===== config.mk =====
export PLATFORM = asap7
export DESIGN_NAME = reorder_buffer
export DESIGN_NICKNAME = d
export VERILOG_FILES = /design/src/rtl/reorder_buffer.sv
export SDC_FILE = /design/constraint.sdc
export NUM_CORES = 2
export LEC_CHECK = 0
export ABC_CLOCK_PERIOD_IN_PS = 1230
export BUFFER_PORTS_ARGS = -buffer_cell BUFx2_ASAP7_75t_R
export CORE_MARGIN = 1
export CORE_UTILIZATION = 35
export CORNER = TC
export CTS_CLUSTER_DIAMETER = 40
export DETAILED_ROUTE_END_ITERATION = 10
export SKIP_LAST_GASP = 1
export SLEW_MARGIN = 5
export SYNTH_ARGS = -nofsm -noshare
export SYNTH_HDL_FRONTEND = slang
export SYNTH_SLANG_ARGS = --single-unit

===== constraint.sdc =====
# times in ps, capacitances in fF
create_clock -name clk -period 1230 [get_ports clk]
set_input_delay 369 -clock clk [delete_from_list [all_inputs] [get_ports clk]]
set_output_delay 369 -clock clk [all_outputs]
set_load 0.5 [all_outputs]

===== src/rtl/reorder_buffer.sv =====
// reorder_buffer: circular in-order retirement buffer for the OoO backend.
// Ports: clk/rst (sync, active-high); disp_* allocate up to DISP_W entries
//   per cycle, disp_ready/disp_idx report space and assigned slots;
//   wb_* complete entries (optionally faulting); flush_* squash entries
//   younger than flush_idx; ret_* retire up to RET_W oldest done entries;
//   exc_valid/exc_idx pulse when a faulting entry reaches the head;
//   count/empty report occupancy.
module reorder_buffer #(
    parameter int ENTRIES  = 32,
    parameter int DISP_W   = 2,
    parameter int RET_W    = 2,
    parameter int WB_PORTS = 3,
    parameter int DATA_W   = 32,
    parameter int AREG_W   = 5,
    parameter int PREG_W   = 6,
    parameter int IDX_W    = $clog2(ENTRIES)
) (
    input  logic                       clk,
    input  logic                       rst,
    input  logic [DISP_W-1:0]          disp_valid,
    input  logic [DISP_W-1:0]          disp_has_dst,
    input  logic [DISP_W*AREG_W-1:0]   disp_areg,
    input  logic [DISP_W*PREG_W-1:0]   disp_preg,
    output logic                       disp_ready,
    output logic [DISP_W*IDX_W-1:0]    disp_idx,
    input  logic [WB_PORTS-1:0]        wb_valid,
    input  logic [WB_PORTS*IDX_W-1:0]  wb_idx,
    input  logic [WB_PORTS*DATA_W-1:0] wb_data,
    input  logic [WB_PORTS-1:0]        wb_exc,
    input  logic                       flush_valid,
    input  logic [IDX_W-1:0]           flush_idx,
    output logic [RET_W-1:0]           ret_valid,
    output logic [RET_W-1:0]           ret_has_dst,
    output logic [RET_W*AREG_W-1:0]    ret_areg,
    output logic [RET_W*PREG_W-1:0]    ret_preg,
    output logic [RET_W*DATA_W-1:0]    ret_data,
    output logic                       exc_valid,
    output logic [IDX_W-1:0]           exc_idx,
    output logic [IDX_W:0]             count,
    output logic                       empty
);

    typedef logic [IDX_W-1:0] idx_t;
    typedef logic [IDX_W:0]   cnt_t;

    idx_t head, tail;
    cnt_t cnt;

    logic [ENTRIES-1:0] e_valid, e_done, e_exc, e_has_dst;
    logic [AREG_W-1:0]  e_areg [ENTRIES];
    logic [PREG_W-1:0]  e_preg [ENTRIES];
    logic [DATA_W-1:0]  e_data [ENTRIES];

    logic               exc_now, disp_go;
    cnt_t               n_ret, n_disp, cnt_nxt;
    idx_t               fdist;
    logic [ENTRIES-1:0] squash, v_nxt, d_nxt, x_nxt;

    function automatic idx_t ptr(input idx_t base, input int off);
        return base + idx_t'(off);
    endfunction

    function automatic idx_t wbi(input int p);
        return wb_idx[p*IDX_W +: IDX_W];
    endfunction

    assign exc_now    = e_valid[head] & e_done[head] & e_exc[head];
    assign exc_valid  = exc_now;
    assign exc_idx    = head;
    assign disp_ready = cnt <= cnt_t'(ENTRIES - DISP_W);
    assign disp_go    = disp_ready & ~flush_valid & ~exc_now;
    assign count      = cnt;
    assign empty      = (cnt == '0);
    assign fdist      = flush_idx - head;

    always_comb begin : disp_lanes
        disp_idx = '0;
        n_disp   = '0;
        for (int i = 0; i < DISP_W; i++) begin
            disp_idx[i*IDX_W +: IDX_W] = ptr(tail, i);
            if (disp_go && disp_valid[i])
                n_disp = n_disp + cnt_t'(1);
        end
    end

    // Eligibility chains: a lane retires only if every older lane does.
    always_comb begin : retire
        logic ok;
        idx_t r;
        ok          = 1'b1;
        r           = head;
        n_ret       = '0;
        ret_valid   = '0;
        ret_has_dst = '0;
        ret_areg    = '0;
        ret_preg    = '0;
        ret_data    = '0;
        for (int k = 0; k < RET_W; k++) begin
            r  = ptr(head, k);
            ok = ok & e_valid[r] & e_done[r] & ~e_exc[r];
            ret_valid[k]   = ok;
            ret_has_dst[k] = e_has_dst[r];
            ret_areg[k*AREG_W +: AREG_W] = e_areg[r];
            ret_preg[k*PREG_W +: PREG_W] = e_preg[r];
            ret_data[k*DATA_W +: DATA_W] = e_data[r];
            if (ok)
                n_ret = n_ret + cnt_t'(1);
        end
    end

    // Squash by age: distance from head beyond that of flush_idx.
    always_comb begin : squash_mask
        idx_t d;
        d      = '0;
        squash = '0;
        for (int j = 0; j < ENTRIES; j++) begin
            d         = idx_t'(j) - head;
            squash[j] = flush_valid && (d > fdist);
        end
    end

    always_comb begin : next_flags
        idx_t a;
        a     = '0;
        v_nxt = e_valid;
        d_nxt = e_done;
        x_nxt = e_exc;
        for (int p = 0; p < WB_PORTS; p++) begin
            a = wbi(p);
            if (wb_valid[p] && e_valid[a]) begin
                d_nxt[a] = 1'b1;
                x_nxt[a] = wb_exc[p];
            end
        end
        for (int k = 0; k < RET_W; k++) begin
            a = ptr(head, k);
            if (ret_valid[k])
                v_nxt[a] = 1'b0;
        end
        v_nxt = v_nxt & ~squash;
        for (int i = 0; i < DISP_W; i++) begin
            a = ptr(tail, i);
            if (disp_go && disp_valid[i]) begin
                v_nxt[a] = 1'b1;
                d_nxt[a] = 1'b0;
                x_nxt[a] = 1'b0;
            end
        end
    end

    // After a partial flush the survivors run head..flush_idx inclusive.
    assign cnt_nxt = flush_valid
                   ? cnt_t'(fdist) + cnt_t'(1) - n_ret
                   : cnt + n_disp - n_ret;

    always_ff @(posedge clk) begin
        if (rst) begin
            head    <= '0;
            tail    <= '0;
            cnt     <= '0;
            e_valid <= '0;
            e_done  <= '0;
            e_exc   <= '0;
        end else if (exc_now) begin
            tail    <= head;
            cnt     <= '0;
            e_valid <= '0;
        end else begin
            head    <= head + n_ret[IDX_W-1:0];
            tail    <= flush_valid ? flush_idx + idx_t'(1)
                                   : tail + n_disp[IDX_W-1:0];
            cnt     <= cnt_nxt;
            e_valid <= v_nxt;
            e_done  <= d_nxt;
            e_exc   <= x_nxt;
        end
    end

    // Payload needs no reset: it is only observed behind e_valid.
    always_ff @(posedge clk) begin
        for (int p = 0; p < WB_PORTS; p++) begin
            if (wb_valid[p] && e_valid[wbi(p)])
                e_data[wbi(p)] <= wb_data[p*DATA_W +: DATA_W];
        end
        for (int i = 0; i < DISP_W; i++) begin
            if (disp_go && disp_valid[i]) begin
                e_has_dst[ptr(tail, i)] <= disp_has_dst[i];
                e_areg[ptr(tail, i)] <= disp_areg[i*AREG_W +: AREG_W];
                e_preg[ptr(tail, i)] <= disp_preg[i*PREG_W +: PREG_W];
            end
        end
    end

    a_disp_contig: assert property (@(posedge clk) disable iff (rst)
        ((disp_valid & (disp_valid + DISP_W'(1))) == '0));

endmodule


==> impl_results.md <==
- GRT Resource Usage Total: 0.161
- Endpoints failing hold: 0
- Layout cell share with drive strength beyond 1: 0.390
- Element type at the critical path start: flop
- Most common cell after layout, fill and taps aside: OA211x2
- Drt first-iter violations: 5513
- Hold Crit Depth: 1
- Post-CTS Setup Inserts: 0
- Die Width: 73.1 um
- CP delay by family, top: simple AND/OR/NAND/NOR gates
- Worst-margin pin slew: 329 ps
- Row count: 263
- Avg Cell Area, Syn: 0.110 um^2
- Hold path startpoint: e_has_dst[31]
- Rel. slew slack: -0.0294
- Setup TNS: 0 ps
- CP startpoint: exc_idx[2]
- Violated checks: max-slew violations
- Reg2Reg Setup Slack: 267 ps
- Clock power frac: 0.279
- Tmin final: 1195 ps
- Net Switching: about 1600 uW
- Simple-Gate Fraction of Synth Area: 0.251
- Vias in the first global route: 131000
- DIE AREA: 5340 um^2
- Worst path max stage delay: 133 ps
- Max-slew violations: 27
- Critical path arrival: about 830 ps
- Io pins: 265
- Total DRC errors in the routed layout: 0
- Fin crit share: 0.971
- Post-synthesis xor/xnor area fraction: 0.00598
- Detailed Place HPWL: 45.2 mm
- Power share of the combinational group: 0.281
- Slowest cell on the critical path: DFFHQNx1
- Clk buf depth: 4
- Initial Util: 0.351
- Crit path required time: 861 ps
- Layout Nets: roughly 15000
- Outcome: complete, but fails checks
- Worst hold path type: reg2reg
- Cts repair resizes: 0
- Die Height: 73.1 um
- Fin Clk Skew: 16.2 ps
- TritonCTS clock tree: done
- Sw Share: 0.294
- Fmax: 837 MHz
- Sink Count: roughly 1500
- Internal: 3860 uW
- ANT nets after route: 0
- RR Startpoint: exc_idx[2]
- Leak: 1.85 uW
- Util after Layout: 0.349
- Netlist cell types: 46
- Ant. Diodes: 0
- Ys flop type: DFFHQNx1
- Vias per cell: around 11
- Hold_buf cts: 0
- Num CTS Buffers: 96
- Total number of vias: 166000
- Setup Viol. Count Final: 0
- Pin count of the biggest net entering global routing: 139
- First-pass GRT wire length: 99.7 mm
- Adder-Cell Fraction of Synth Area: 0.00395
- Clk slew on worst S/H paths: 17 ps
- Worst path cell trace: OAI21x1 -> AND2x4 -> BUFx10 -> BUFx3 -> OR3x1 -> AND3x1 -> OR4x1 -> BUFx2
- Post-synth net total: 16300
- Yosys warns: 1
- Reg2Reg Capture Point: e_exc[26]
- Post-synthesis sequential area ratio: 0.251
- RSZ-0062 raised after global routing: no
- R2R depth: 13
- Max-Cap Viols: 0
- Main combinational cell family by area after synthesis: compound AO/OA/AOI/OAI gates
- Buf/Inv on CP: 3
- Core area: 5050 um^2
- Worst IR Drop VDD: 1.57 mV
- Htree depth: 3
- Cell Area, Synth: roughly 1800 um^2
- I/O Buffers: 264
- Most frequent cells in the layout: OA211x2 (2664), AO21x1 (2293), NAND2x1 (1684)
- Syn-to-layout area delta: -0.397%
- GP Congestion: 0.632
- Clk Latency, worst-skew pair: 132 ps
- Grt ovf: 0
- Root buffer cell: BUFx16f
- CP Max Fanout: 81
- FFs w/ async S/R, synth: 0
- CP endpoint kind: primary output
- Hold EP: e_has_dst[31]
- Yosys reg bits: 1525
- Wirelength, routed: 76.5 mm
- DR WL/cell: 4.84 um
- Seq pwr share: 0.441
- Compound-Gate Fraction of Synth Area: 0.377
- Syn Inst Count: 16100
- Pre-Repair DR Iteration Count: 6
- PwrDens: approximately 3100 nW/um^2
- Critical path type: reg2out
==> per-layer routing <==
metal  global-route usage  wire length [um]  vias to the layer above
M6                0.00222               230                       24
M1                      -                 -                    54000
M3                  0.316             34700                    19100
M4                 0.0835             14700                     2706
M5                 0.0551              4500                      172
M2                  0.331             22300                    90300
M7                0.00256               129                        -
==> final cells by class <==
cell class	instances	area (um^2)
Tap cell	791	23.1
Sequential cell	1525	445
Inverter	1322	58.1
Multi-Input combinational cell	11400	1130
Fill cell	24300	3280
Clock inverter	29	3.88
Clock buffer	140	49.1
Timing Repair Buffer	592	54.6
==> state kept, by name, indices dropped and copies added (netlist names), named ones only <==
name	count
e_has_dst	32
e_areg	160
exc_idx	5
e_preg	192
e_exc	32
e_done	32
count	6
tail	5
e_data	1024
e_valid	32
==> how the worst max path moves through the flow <==
| stage | end | slack [ps] | cells after the start |
|---|---|---|---|
| 2_1_floorplan | ret_preg[10] | 402 | 12 |
| 6_report | ret_data[35] | 35 | 8 |
| 4_1_cts | ret_data[37] | 58 | 8 |
| 3_3_place_gp | e_data[3][15] | 211 | 11 |
| 5_1_grt | ret_data[42] | 32 | 8 |
| 3_5_place_dp | e_data[3][11] | 207 | 11 |
==> metrics by stage <==
step	std cells	instance area (um^2)	worst slack [ps]	power (uW)	hold slack, ps
after global routing	15800	1760	32.3	5570	52.8
after CTS	15800	1760	58.3	5430	52.3
after floorplan	16100	1770	402	3720	50.4
final	15800	1760	35.1	5470	52.3
after global placement	15600	1710	211	3950	51.9
after detailed placement	15600	1710	207	3960	52.1
==> Yosys cell counts, drive strengths merged (2+ instances only) <==
cell type	instances	share of area
DFFHQN	1525	0.25
FA	4	0.00046
AO21	2294	0.11
AND5	3	0.00020
AOI211	12	0.0012
NOR2	318	0.016
OR2	764	0.038
AO211	4	0.00053
OA31	2	0.00025
AND2	1118	0.055
XNOR2	60	0.0054
INV	1322	0.033
OR3	668	0.033
MAJ	47	0.0035
OAI22	7	0.00058
AND3	394	0.019
OA33	2	0.00016
AO22	5	0.00037
OR4	66	0.0038
AOI21	236	0.016
OA21	394	0.023
AOI221	2	0.00023
OA211	2664	0.18
AND4	33	0.0019
NAND3	5	0.00045
AO221	339	0.028
XOR2	6	0.00054
BUF	1878	0.078
NAND2	1685	0.083
AOI22	60	0.0049
OAI21	96	0.0063
AO32	96	0.0063
==> power by group through the flow <==
stage / registers (uW) / logic (uW) / clock network, uW
after floorplan: 2430 / 1290 / 0
after CTS: 2410 / 1510 / 1510
after global placement: 2460 / 1490 / 0
after global routing: 2430 / 1590 / 1550
final: 2410 / 1530 / 1520
after detailed placement: 2460 / 1500 / 0
==> cell families after synthesis <==
kind of cell    Yosys count
compound gates         6218
flops                  1525
buf+inv                3200
xor+xnor                 66
fa+ha+maj                51
simple gates           5056
Power figures use the tool's default switching activity.
